--- config.mk ---
export PLATFORM = asap7
export DESIGN_NAME = iter_mag_comparator_flat
export DESIGN_NICKNAME = d
export VERILOG_FILES = /design/src/rtl/iter_mag_comparator_if.sv /design/src/rtl/iter_mag_comparator.sv /design/src/flat_wrapper.sv
export SDC_FILE = /design/constraint.sdc
export NUM_CORES = 1
export LEC_CHECK = 0
export ABC_AREA = 1
export BUFFER_PORTS_ARGS = -buffer_cell BUFx4_ASAP7_75t_R
export CORE_AREA = 1 1 11.1 11.3
export CORNER = TC
export DETAILED_ROUTE_END_ITERATION = 12
export DIE_AREA = 0 0 12.1 12.3
export PLACE_DENSITY_LB_ADDON = 0.15
export RECOVER_POWER = 50
export REMOVE_ABC_BUFFERS = 1
export SLEW_MARGIN = 20
export SYNTH_ARGS = -nofsm -noshare
export SYNTH_HDL_FRONTEND = slang
export SYNTH_SLANG_ARGS = --single-unit
--- constraint.sdc ---
# times in ps, capacitances in fF
create_clock -name clk -period 460 [get_ports clk]
set_clock_uncertainty 5 [all_clocks]
set_input_delay 92 -clock clk [delete_from_list [all_inputs] [get_ports clk]]
set_output_delay 92 -clock clk [all_outputs]
set_load 1 [all_outputs]
--- src/rtl/iter_mag_comparator_if.sv ---
// Operand/handshake/result bundle for the iterative magnitude comparator.
// The requester drives through master; the comparator core sits on slave.
interface iter_mag_comparator_if #(
  parameter int WIDTH = 16
);
  logic             start;
  logic             signed_mode;
  logic [WIDTH-1:0] a;
  logic [WIDTH-1:0] b;
  logic             ready;
  logic             done;
  logic             agtb;
  logic             altb;
  logic             aeqb;

  modport master (
    output start, signed_mode, a, b,
    input  ready, done, agtb, altb, aeqb
  );

  modport slave (
    input  start, signed_mode, a, b,
    output ready, done, agtb, altb, aeqb
  );
endinterface

--- src/rtl/iter_mag_comparator.sv ---
// Iterative MSB-first magnitude comparator: DIGIT bits per clock, early exit on
// the first differing digit, unsigned or two's complement operands.
module iter_mag_comparator #(
  parameter int WIDTH = 16,
  parameter int DIGIT = 2
) (
  input  logic                 clk,
  input  logic                 reset_n,
  iter_mag_comparator_if.slave bus
);

  localparam int N  = WIDTH / DIGIT;
  localparam int CW = (N > 1) ? $clog2(N) : 1;
  localparam logic [WIDTH-1:0] MSB_MASK = {1'b1, {(WIDTH-1){1'b0}}};

  if (WIDTH < 2 || DIGIT < 1 || DIGIT > WIDTH || (WIDTH % DIGIT) != 0) begin : g_param_check
    $error("iter_mag_comparator: illegal WIDTH/DIGIT combination");
  end

  typedef enum logic [1:0] {
    S_IDLE = 2'd0,
    S_RUN  = 2'd1,
    S_DONE = 2'd2
  } state_t;

  state_t           state_q, state_d;
  logic [WIDTH-1:0] a_q, a_d;
  logic [WIDTH-1:0] b_q, b_d;
  logic [CW-1:0]    cnt_q, cnt_d;
  logic             done_q, done_d;
  logic             agtb_q, agtb_d;
  logic             altb_q, altb_d;
  logic             aeqb_q, aeqb_d;

  logic [DIGIT-1:0] top_a_s;
  logic [DIGIT-1:0] top_b_s;

  assign top_a_s = a_q[WIDTH-1 -: DIGIT];
  assign top_b_s = b_q[WIDTH-1 -: DIGIT];

  // Next-state logic: load, digit-serial compare with early exit, result hold
  always_comb begin
    state_d = state_q;
    a_d     = a_q;
    b_d     = b_q;
    cnt_d   = cnt_q;
    done_d  = 1'b0;
    agtb_d  = agtb_q;
    altb_d  = altb_q;
    aeqb_d  = aeqb_q;
    case (state_q)
      S_IDLE: begin
        if (bus.start) begin
          // Flipping both MSBs maps two's complement onto offset binary,
          // so the unsigned digit compare below serves both modes.
          if (bus.signed_mode) begin
            a_d = bus.a ^ MSB_MASK;
            b_d = bus.b ^ MSB_MASK;
          end else begin
            a_d = bus.a;
            b_d = bus.b;
          end
          cnt_d   = {CW{1'b0}};
          state_d = S_RUN;
        end else begin
          state_d = S_IDLE;
        end
      end
      S_RUN: begin
        if (top_a_s != top_b_s) begin
          agtb_d  = (top_a_s > top_b_s);
          altb_d  = (top_a_s < top_b_s);
          aeqb_d  = 1'b0;
          done_d  = 1'b1;
          state_d = S_DONE;
        end else if (cnt_q == CW'(N - 1)) begin
          agtb_d  = 1'b0;
          altb_d  = 1'b0;
          aeqb_d  = 1'b1;
          done_d  = 1'b1;
          state_d = S_DONE;
        end else begin
          a_d   = a_q << DIGIT;
          b_d   = b_q << DIGIT;
          cnt_d = cnt_q + CW'(1);
        end
      end
      S_DONE: begin
        state_d = S_IDLE;
      end
      default: begin
        state_d = S_IDLE;
      end
    endcase
  end

  // State and result registers; reset abandons any operation in flight
  always_ff @(posedge clk or negedge reset_n) begin
    if (!reset_n) begin
      state_q <= S_IDLE;
      a_q     <= {WIDTH{1'b0}};
      b_q     <= {WIDTH{1'b0}};
      cnt_q   <= {CW{1'b0}};
      done_q  <= 1'b0;
      agtb_q  <= 1'b0;
      altb_q  <= 1'b0;
      aeqb_q  <= 1'b0;
    end else begin
      state_q <= state_d;
      a_q     <= a_d;
      b_q     <= b_d;
      cnt_q   <= cnt_d;
      done_q  <= done_d;
      agtb_q  <= agtb_d;
      altb_q  <= altb_d;
      aeqb_q  <= aeqb_d;
    end
  end

  assign bus.ready = (state_q == S_IDLE);
  assign bus.done  = done_q;
  assign bus.agtb  = agtb_q;
  assign bus.altb  = altb_q;
  assign bus.aeqb  = aeqb_q;

endmodule

--- src/flat_wrapper.sv ---
// flat-port wrapper written by rule: the top's interface ports become plain ports
module iter_mag_comparator_flat 
#(
  parameter int WIDTH = 16,
  parameter int DIGIT = 2
)
  (clk, reset_n, bus_start, bus_signed_mode, bus_a, bus_b, bus_ready, bus_done, bus_agtb, bus_altb, bus_aeqb);
  iter_mag_comparator_if #(.WIDTH(WIDTH)) bus_i ();
  input  logic clk;
  input  logic reset_n;
  input wire logic [$bits(bus_i.start)-1:0] bus_start;
  input wire logic [$bits(bus_i.signed_mode)-1:0] bus_signed_mode;
  input wire logic [$bits(bus_i.a)-1:0] bus_a;
  input wire logic [$bits(bus_i.b)-1:0] bus_b;
  output wire logic [$bits(bus_i.ready)-1:0] bus_ready;
  output wire logic [$bits(bus_i.done)-1:0] bus_done;
  output wire logic [$bits(bus_i.agtb)-1:0] bus_agtb;
  output wire logic [$bits(bus_i.altb)-1:0] bus_altb;
  output wire logic [$bits(bus_i.aeqb)-1:0] bus_aeqb;
  assign bus_i.start = bus_start;
  assign bus_i.signed_mode = bus_signed_mode;
  assign bus_i.a = bus_a;
  assign bus_i.b = bus_b;
  assign bus_ready = bus_i.ready;
  assign bus_done = bus_i.done;
  assign bus_agtb = bus_i.agtb;
  assign bus_altb = bus_i.altb;
  assign bus_aeqb = bus_i.aeqb;
  iter_mag_comparator #(.WIDTH(WIDTH), .DIGIT(DIGIT)) u_core (.clk(clk), .reset_n(reset_n), .bus(bus_i));
endmodule
==> out/results.ini, run 1 <==
[setup_path]
crit_end = u_core.bus.agtb
critical_path.endpoint_type = flip-flop
cp_cell_sequence = INVx1, NAND2x1, BUFx2, NOR2x1, AO21x1, OAI21x1
required_ps = 495
start_kind = flip-flop
slowest_delay_ps = 131
critPathBufInv = 2
criticalPathCategory = reg -> reg
rr_worst_depth = 6
cp_max_fo = 64
regToRegEndpoint = u_core.bus.agtb
crit_start = u_core.state_q[0]
cp.arrival_ps = 412
cp.depth = 6
cp_top_family = buffers and inverters
timing.rr.start = u_core.state_q[0]
worst-r2r-setup-slack_ps = 83
slowest_stage = BUFx2

[routing]
drt_iter0_markers = 31
vias = 2359
finalWirelength_um = 606
ant_nets = 0
remaining_drc_errors = 0
wire_per_inst_um = 1.35
dr.pass1.iters = 2
vias_per_cell = 5.24

[clocking]
ctsResizeCount = 0
clockRootBuffer = BUFx2
worstSkewPairLatency_ps = 55
h-tree-depth = 2
cts.sinks = 41
post-cts-setup-buffers = 0
cts_tree = built
cts_buffers = 5
ctsHoldBuffers = 0
clk_pin_slew_ps = 38
cts_buffer_depth = 2

[power]
combPwrFrac_pct = 60.0
p_seq_share_pct = 31.2
switching_share_pct = 47.7
p_int_uw = 340
p_leak_nw = 29.3
p_per_area_nw_per_um2 = 13900
switchingPower_uw = 309
ir_drop_v = 0.00420
clockPowerShare_pct = 8.7

[timing]
clock.fmax_mhz = 2650
hold_viol = 0
rsz0062_at_grt = no
min_period_ps = 377
setup_viol = 0
maxSlewViolCount = 0
tns_ps = 0
tightest_slew_ps = 289
whs_ps = 49.3
slew-limit-headroom_pct = 9.78
period_share_pct = 82.0

[status]
status = completed

[floorplanning]
core_area_sq_um = 100
die_h_um = 12.3
start_util_pct = 39.2
chipWidth_um = 12.1
dieArea_sq_um = 149
rows = 37
io-pin-count = 41

[finish]
multi_input_area_sq_um = 20.3
utilization_pct = 46.6
nets = 411
finalNonFillerCells = 450
drive_gt1_share_pct = 25.0
post-route-cell-area_sq_um = 46.7
fillerInstances = 559
area_delta_synth_final_pct = 18.7
diodes = 0
seqCellArea_sq_um = 15.5

[synthesis]
yosys_warnings = 1
synthesis.area_sq_um = 39.4
synth_seq_cells = 41
ys_types = 21
synthCells = 300
syn_area_per_cell_sq_um = 0.131
ys_seq_area_share_pct = 39.5

[grt]
grt_max_degree = 65
grt_pass1_vias = 2405
grt.overflow.total = 0
grtUsageTotal_pct = 5.42
grt_pass1_wl_um = 1060

[run]
maxCapViolCount = 0

[place]
place.gp.congestion = 0.495
placed_area_sq_um = 46.1
post-dp-hpwl_um = 408
placed_cells = 442
port_buffers = 40

[min_path]
holdPathStages = 1
hold_class = reg -> reg

## routing by layer
metal  vias up  wire length, um  part of all wire, %  global-route usage [%]
M6           0                0                    0                       0
M1         990                -                    -                       -
M4          20               38                  6.3                    1.99
M5           0               19                  3.1                    1.62
M3          73              295                   49                    10.9
M2        1276              252                   42                    12.0
M7           -                0                    0                       0
## stage by stage
stage | power [mW] | setup slack, ps
global route | 0.683 | 58.6
finish | 0.649 | 82.9
floorplan | 0.554 | -132
CTS | 0.655 | 93.7
detailed placement | 0.600 | 96.6
global placement | 0.598 | 98.7
## state kept, by name, indices dropped and copies added (netlist names)
signal and flops:
u_core.a_q 16, u_core.b_q 16, u_core.cnt_q 3, u_core.state_q 2, u_core.bus.aeqb 1, u_core.bus.agtb 1, u_core.bus.altb 1, u_core.bus.done 1
## layout make-up
cell class	count	share of cell area, %
clock buffer	7	1.31
clock inverter	1	0.156
inverter	42	3.93
multi-input combinational	201	43.5
sequential	41	33.3
tap	74	4.62
tie	41	3.84
timing repair buffer	43	9.33
## cell usage after synthesis
cell type	number	area share (%)
NAND2x1	82	18
BUFx4f	2	0.59
AND3x1	2	0.44
NAND3x1	1	0.41
BUFx3	4	0.89
BUFx6f	5	1.9
XOR2x1	2	0.89
NAND2x2	32	12
OAI21x1	5	1.5
BUFx2	4	0.74
AND2x2	5	1.1
AOI21x1	3	0.89
DFFASRHQNx1	41	39
AO21x1	30	6.7
XOR2x2	2	0.81
NOR2x2	1	0.37
NOR2x1	33	7.3
XNOR2x2	2	0.81
INVx1	42	4.7
OA22x2	1	0.37
TIEHIx1	1	0.11
## power groups by stage
stage | Combinational (mW) | Clock, mW | Sequential [mW]
2_1_floorplan | 0.351 | 0 | 0.203
3_3_place_gp | 0.391 | 0 | 0.206
3_5_place_dp | 0.393 | 0 | 0.207
4_1_cts | 0.394 | 0.0582 | 0.203
5_1_grt | 0.415 | 0.0607 | 0.207
6_report | 0.390 | 0.0565 | 0.203
## kinds of logic after synthesis
family | share of synthesized area (%)
xor gates and xnor gates | 2.52
AOI/OAI and AO/OA | 9.41
and+or+nand+nor | 39.7
buffers and inverters | 8.74
other | 0.111
DFF | 39.5
## worst min path at each step
| stage | from | end |
|---|---|---|
| global route | u_core.bus.altb | u_core.bus.altb |
| floorplan | u_core.bus.agtb | u_core.bus.agtb |
| finish | u_core.bus.agtb | u_core.bus.agtb |
| CTS | reset_n | u_core.b_q[9] |
| global placement | u_core.bus.altb | u_core.bus.altb |
| detailed placement | u_core.bus.agtb | u_core.bus.agtb |
## worst register-to-register path, stage by stage, from the launching register on
cell and delay [ps]:
DFFASRHQNx1 76, INVx1 16, NAND2x1 18, BUFx2 131
NOR2x1 62, AO21x1 40, OAI21x1 15
## placed cells by master, fill, tap and decap left out, drive strengths merged
master	n
NAND2	114
BUF	50
INV	43
DFFASRHQN	41
TIEHI	41
NOR2	34
AO21	30
AND2	5
OAI21	5
XOR2	4
AOI21	3
XNOR2	2
AND3	2
OA22	1
NAND3	1
Note: power is estimated with default switching activity, not from simulation.
==> run 2, diff against run 1 <==
==> constraint.sdc (replaced) <==
# times in ps, capacitances in fF
create_clock -name clk -period 350 [get_ports clk]
set_clock_uncertainty 5 [all_clocks]
set_input_delay 70 -clock clk [delete_from_list [all_inputs] [get_ports clk]]
set_output_delay 70 -clock clk [all_outputs]
set_load 1 [all_outputs]
==> run 2 against run 1 <==
Critical path type unchanged. Die area unchanged. Power up 31%. First-iteration DRC count up 6.5%. Non-clock buffer count up 1. Sequential power up 32%. Register-to-register slack worse by 24 ps. Fmax up 30%. Hold slack worse by 6.7 ps. Global-route usage down 0.14 points.
==> out/results.ini, run 2 (same netlist as run 1, synthesis figures left out) <==
[timing]
rsz0062_at_grt = no
maxSlewViolCount = 0  ; unchanged
tightest_slew_ps = 184  ; -104 ps
fin_ws_ps = 58.9  ; -24.0 ps
hold_viol = 0  ; unchanged
min_period_ps = 291  ; -86.0 ps
clock.fmax_mhz = 3440  ; +30%
setup_viol = 0  ; unchanged
period_share_pct = 83.2  ; +1.2 points
slew-limit-headroom_pct = 42.4  ; +33 points
tns_ps = 0  ; unchanged

[routing]
finalWirelength_um = 594  ; -2.0%
wire_per_inst_um = 1.32  ; -2.0%
vias = 2336  ; -0.97%
remaining_drc_errors = 0  ; unchanged
dr.pass1.iters = 3  ; +1
drt_iter0_markers = 33  ; +6.5%
vias_per_cell = 5.19  ; -0.97%
ant_nets = 0  ; unchanged

[place]
placed_area_sq_um = 46.3  ; +0.32%
post-dp-hpwl_um = 401  ; -1.8%
dp_slack_ps = 65.4  ; -31.2 ps
port_buffers = 40  ; unchanged
place.gp.congestion = 0.497  ; +0.47%

[setup_path]
cp_max_fo = 34  ; -47%
required_ps = 380  ; -114 ps
rr_worst_depth = 7  ; +1
start_kind = flip-flop
crit_start = u_core.state_q[1]
worst-r2r-setup-slack_ps = 59  ; -24 ps
criticalPathCategory = reg -> reg
critical_path.endpoint_type = flip-flop
cp.arrival_ps = 321  ; -90 ps
timing.rr.start = u_core.state_q[1]

[clocking]
cts.sinks = 41  ; unchanged
ctsResizeCount = 0  ; unchanged
h-tree-depth = 2  ; unchanged
worstSkewPairLatency_ps = 52  ; -3 ps
cts_buffers = 5  ; unchanged
clockRootBuffer = BUFx2
cts_buffer_depth = 2  ; unchanged
clk_pin_slew_ps = 35  ; -3 ps
cts_tree = built
ctsHoldBuffers = 0  ; unchanged
post-cts-setup-buffers = 0  ; unchanged

[grt]
grtUsageTotal_pct = 5.28  ; -0.14 points
grt_max_degree = 65  ; unchanged
grt_pass1_vias = 2296  ; -4.5%
grt_pass1_wl_um = 1030  ; -2.5%
grt.overflow.total = 0  ; unchanged

[finish]
final_cell_mix = 82 x NAND2x1, 42 x INVx1, 41 x DFFASRHQNx1, 41 x TIEHIx1, 39 x BUFx4
post-route-cell-area_sq_um = 46.9  ; +0.31%
drive_gt1_share_pct = 25.0  ; unchanged
area_delta_synth_final_pct = 19.0
nets = 412  ; +0.24%
utilization_pct = 46.7  ; +0.15 points
final_common_cell = NAND2x1
diodes = 0  ; unchanged
reg_top3 = u_core.a_q (16), u_core.b_q (16), u_core.cnt_q (3)

[floorplanning]
start_util_pct = 39.2  ; unchanged
dieArea_sq_um = 149  ; unchanged
core_area_sq_um = 100  ; unchanged
die_h_um = 12.3  ; unchanged
rows = 37  ; unchanged
chipWidth_um = 12.1  ; unchanged
io-pin-count = 41  ; unchanged

[power]
p_total_uw = 848  ; +31%
switchingPower_uw = 404  ; +31%
combPwrFrac_pct = 60.3  ; +0.3 points
switching_share_pct = 47.6  ; about the same
p_leak_nw = 29.6  ; +1.1%
p_int_uw = 444  ; +31%
p_per_area_nw_per_um2 = 18100  ; +30%
ir_drop_v = 0.00751  ; +79%
p_seq_share_pct = 31.6  ; +0.4 points
clockPowerShare_pct = 8.1  ; -0.6 points

[min_path]
hold_class = in -> async

[status]
status = completed

[run]
maxCapViolCount = 0  ; unchanged

[run 2: changes by cell type in the layout (fill, tap and decap cells not counted)]
cell / change
BUFx10: +1
BUFx2: -1
INVx3: -1
BUFx3: +1
[run 2: cell type report]
| type | count | area [sq um] |
|---|---|---|
| Multi-Input combinational cell | 201 | 20.3 |
| Tie cell | 41 | 1.79 |
| Sequential cell | 41 | 15.5 |
| Inverter | 42 | 1.84 |
| Timing Repair Buffer | 44 | 4.58 |
| Clock buffer | 7 | 0.612 |
| Tap cell | 74 | 2.16 |
| Fill cell | 565 | 53.5 |
[run 2: path summary, 6_finish.rpt]
path                                         to
max in group asynchronous         u_core.a_q[0]
min in group clk                u_core.bus.altb
worst min-delay path             u_core.b_q[11]
worst max register to register    u_core.b_q[2]
worst max-delay path              u_core.b_q[2]
worst min register to register  u_core.bus.altb
[run 2: metrics by stage]
step	cells	hold slack, ps
5_1_grt	450	46.1
3_3_place_gp	443	51.7
6_report	450	42.5
4_1_cts	450	24.6
2_1_floorplan	325	43.8
3_5_place_dp	443	51.9
[run 2: routing by layer]
metal	vias up	global-route usage, %	wire (um)
M4	20	1.94	36
M6	0	0	0
M7	-	0	0
M5	0	1.23	16
M2	1252	12.2	259
M3	74	10.4	281
M1	990	-	-
[run 2: worst max-delay path, stage by stage, from the launching register on]
cell and delay, ps:
DFFASRHQNx1 74, INVx1 16, NOR2x1 29, OAI21x1 25, OAI21x1 27, BUFx6f 45
NAND2x1 26, NAND2x2 14
[run 2: power by group through the flow]
stage                     combinational, mW  clock [mW]  sequential, mW
after global placement                0.514           0           0.272
after global routing                  0.543      0.0748           0.272
final                                 0.511      0.0691           0.268
after detailed placement              0.517           0           0.272
after CTS                             0.518      0.0708           0.268
after floorplan                       0.461           0           0.267
==> run 3, diff against run 2 <==
==> constraint.sdc (replaced) <==
# times in ps, capacitances in fF
create_clock -name clk -period 290 [get_ports clk]
set_clock_uncertainty 5 [all_clocks]
set_input_delay 58 -clock clk [delete_from_list [all_inputs] [get_ports clk]]
set_output_delay 58 -clock clk [all_outputs]
set_load 1 [all_outputs]
==> run 3 against run 2 <==
Fmax increased by 8.0%. Clock power is 30% higher. Power grew 23%. Sequential power is 20% higher. Critical path type unchanged.
==> out/results.ini, run 3 (same netlist as run 1, synthesis figures left out) <==
[floorplanning]
core_area_sq_um = 100  ; unchanged
io-pin-count = 41  ; unchanged
start_util_pct = 39.2  ; unchanged
dieArea_sq_um = 149  ; unchanged
chipWidth_um = 12.1  ; unchanged
rows = 37  ; unchanged
die_h_um = 12.3  ; unchanged

[finish]
area_delta_synth_final_pct = 20.4
nets = 416  ; +0.97%
reg_top3 = u_core.a_q (16), u_core.b_q (16), u_core.cnt_q (3)
final_cell_mix = 82 x NAND2x1, 42 x INVx1, 41 x DFFASRHQNx1, 41 x TIEHIx1, 39 x BUFx4
final_common_cell = NAND2x1
diodes = 0  ; unchanged
finalNonFillerCells = 455  ; +1.1%
drive_gt1_share_pct = 26.0  ; +0.98 points
post-route-cell-area_sq_um = 47.4  ; +1.2%

[grt]
grt_pass1_vias = 2327  ; +1.4%
grtUsageTotal_pct = 5.19  ; -0.089 points
grt_pass1_wl_um = 1010  ; -2.5%
grt.overflow.total = 0  ; unchanged
grt_max_degree = 42  ; -35%

[setup_path]
criticalPathCategory = reg -> reg
critPathBufInv = 2  ; unchanged
timing.rr.start = u_core.cnt_q[0]
regToRegEndpoint = u_core.a_q[13]
critical_path.endpoint_type = flip-flop
crit_end = u_core.a_q[13]
cp_top_family = flip-flops
cp_max_fo = 25  ; -26%
crit_start = u_core.cnt_q[0]
worst-r2r-setup-slack_ps = 20  ; -38 ps
slowest_stage = DFFASRHQNx1
slowest_delay_ps = 76  ; +2 ps
cp_cell_sequence = INVx1, NAND2x1, OAI21x1, OAI21x1, BUFx6f, NAND2x1, NAND2x2
cp.depth = 7  ; unchanged
rr_worst_depth = 7  ; unchanged
cp.arrival_ps = 303  ; -19 ps
start_kind = flip-flop
required_ps = 323  ; -57 ps

[timing]
whs_ps = 26.4  ; -16.1 ps
min_period_ps = 270  ; -21.5 ps
setup_viol = 0  ; unchanged
slew-limit-headroom_pct = 41.0  ; -1.3 points
tightest_slew_ps = 189  ; +4.27 ps
fin_ws_ps = 20.4  ; -38.5 ps
period_share_pct = 93.0  ; +9.8 points
rsz0062_at_grt = no
clock.fmax_mhz = 3710  ; +8.0%
maxSlewViolCount = 0  ; unchanged
hold_viol = 0  ; unchanged

[min_path]
hold_class = in -> async

[routing]
drt_iter0_markers = 50  ; +52%
dr.pass1.iters = 2  ; -1
ant_nets = 0  ; unchanged
vias_per_cell = 5.26  ; +1.4%
remaining_drc_errors = 0  ; unchanged
wire_per_inst_um = 1.30  ; -1.3%
finalWirelength_um = 593  ; -0.17%
vias = 2395  ; +2.5%

[place]
placed_area_sq_um = 46.7  ; +1.0%
post-dp-hpwl_um = 419  ; +4.6%
placed_cells = 447  ; +0.90%
port_buffers = 40  ; unchanged
place.gp.congestion = 0.512  ; +3.0%
dp_slack_ps = 28.8  ; -36.5 ps

[clocking]
cts.sinks = 41  ; unchanged
cts_buffers = 5  ; unchanged
cts_tree = built
worstSkewPairLatency_ps = 55  ; +3 ps
ctsResizeCount = 0  ; unchanged
ctsHoldBuffers = 0  ; unchanged
clockRootBuffer = BUFx2
post-cts-setup-buffers = 0  ; unchanged
clk_pin_slew_ps = 42  ; +7 ps
h-tree-depth = 2  ; unchanged
cts_buffer_depth = 2  ; unchanged

[run]
maxCapViolCount = 0  ; unchanged

[power]
p_per_area_nw_per_um2 = 22100  ; +22%
p_leak_nw = 30.5  ; +2.8%
p_total_mw = 1.05  ; +23%
ir_drop_v = 0.00583  ; -22%

[status]
status = completed

run 3: changes by cell type in the layout (fill, tap and decap cells not counted):
cell,change
BUFx3,+1
INVx4,+1
BUFx2,-1
BUFx6f,+4
INVx3,+1
BUFx10,-1
run 3: layer usage:
layer  track usage, %  share of wire [%]  wire length, um
M2               11.4                 42              251
M3               10.4                 49              288
M4               1.89                5.9               35
M5               1.59                3.0               18
M6                  0                  0                0
M7                  0                  0                0
run 3: how the worst min path moves through the flow:
stage / from / to / slack [ps] / cells past startpoint
after global placement: u_core.bus.agtb / u_core.bus.agtb / 52 / 1
after CTS: reset_n / u_core.b_q[7] / 9 / 1
after detailed placement: u_core.bus.agtb / u_core.bus.agtb / 52 / 1
after global routing: reset_n / u_core.bus.done / 31 / 1
after floorplan: reset_n / u_core.a_q[0] / 32 / 0
final: reset_n / u_core.bus.agtb / 26 / 1
run 3: layout make-up:
class / count / area, sq um
flip-flops and latches: 41 / 15.5
repair buffers: 48 / 5.04
clock buffers: 6 / 0.539
clock inverters: 2 / 0.160
tie cells: 41 / 1.79
fillers: 569 / 52.9
multi-input cells: 201 / 20.3
inverters: 42 / 1.84
well taps: 74 / 2.16
run 3: report_power, final:
| group | switching, mW | internal (mW) | total, mW |
|---|---|---|---|
| sequential | 0.0596 | 0.261 | 0.321 |
| clock | 0.0576 | 0.0323 | 0.0899 |
| combinational | 0.381 | 0.256 | 0.637 |
| total | 0.498 | 0.549 | 1.05 |
run 3: stage by stage:
stage | utilization, % | setup TNS [ps]
finish | 47.3 | 0
global route | 47.3 | 0
CTS | 47.3 | 0
detailed placement | 46.6 | 0
global placement | 46.6 | 0
floorplan | - | -11186
run 3: worst register-to-register path: stages, from the launching register on:
cell         delay, ps
DFFASRHQNx1         76
INVx1               26
NAND2x1             26
OAI21x1             19
OAI21x1             23
BUFx6f              38
NAND2x1             28
NAND2x2             13
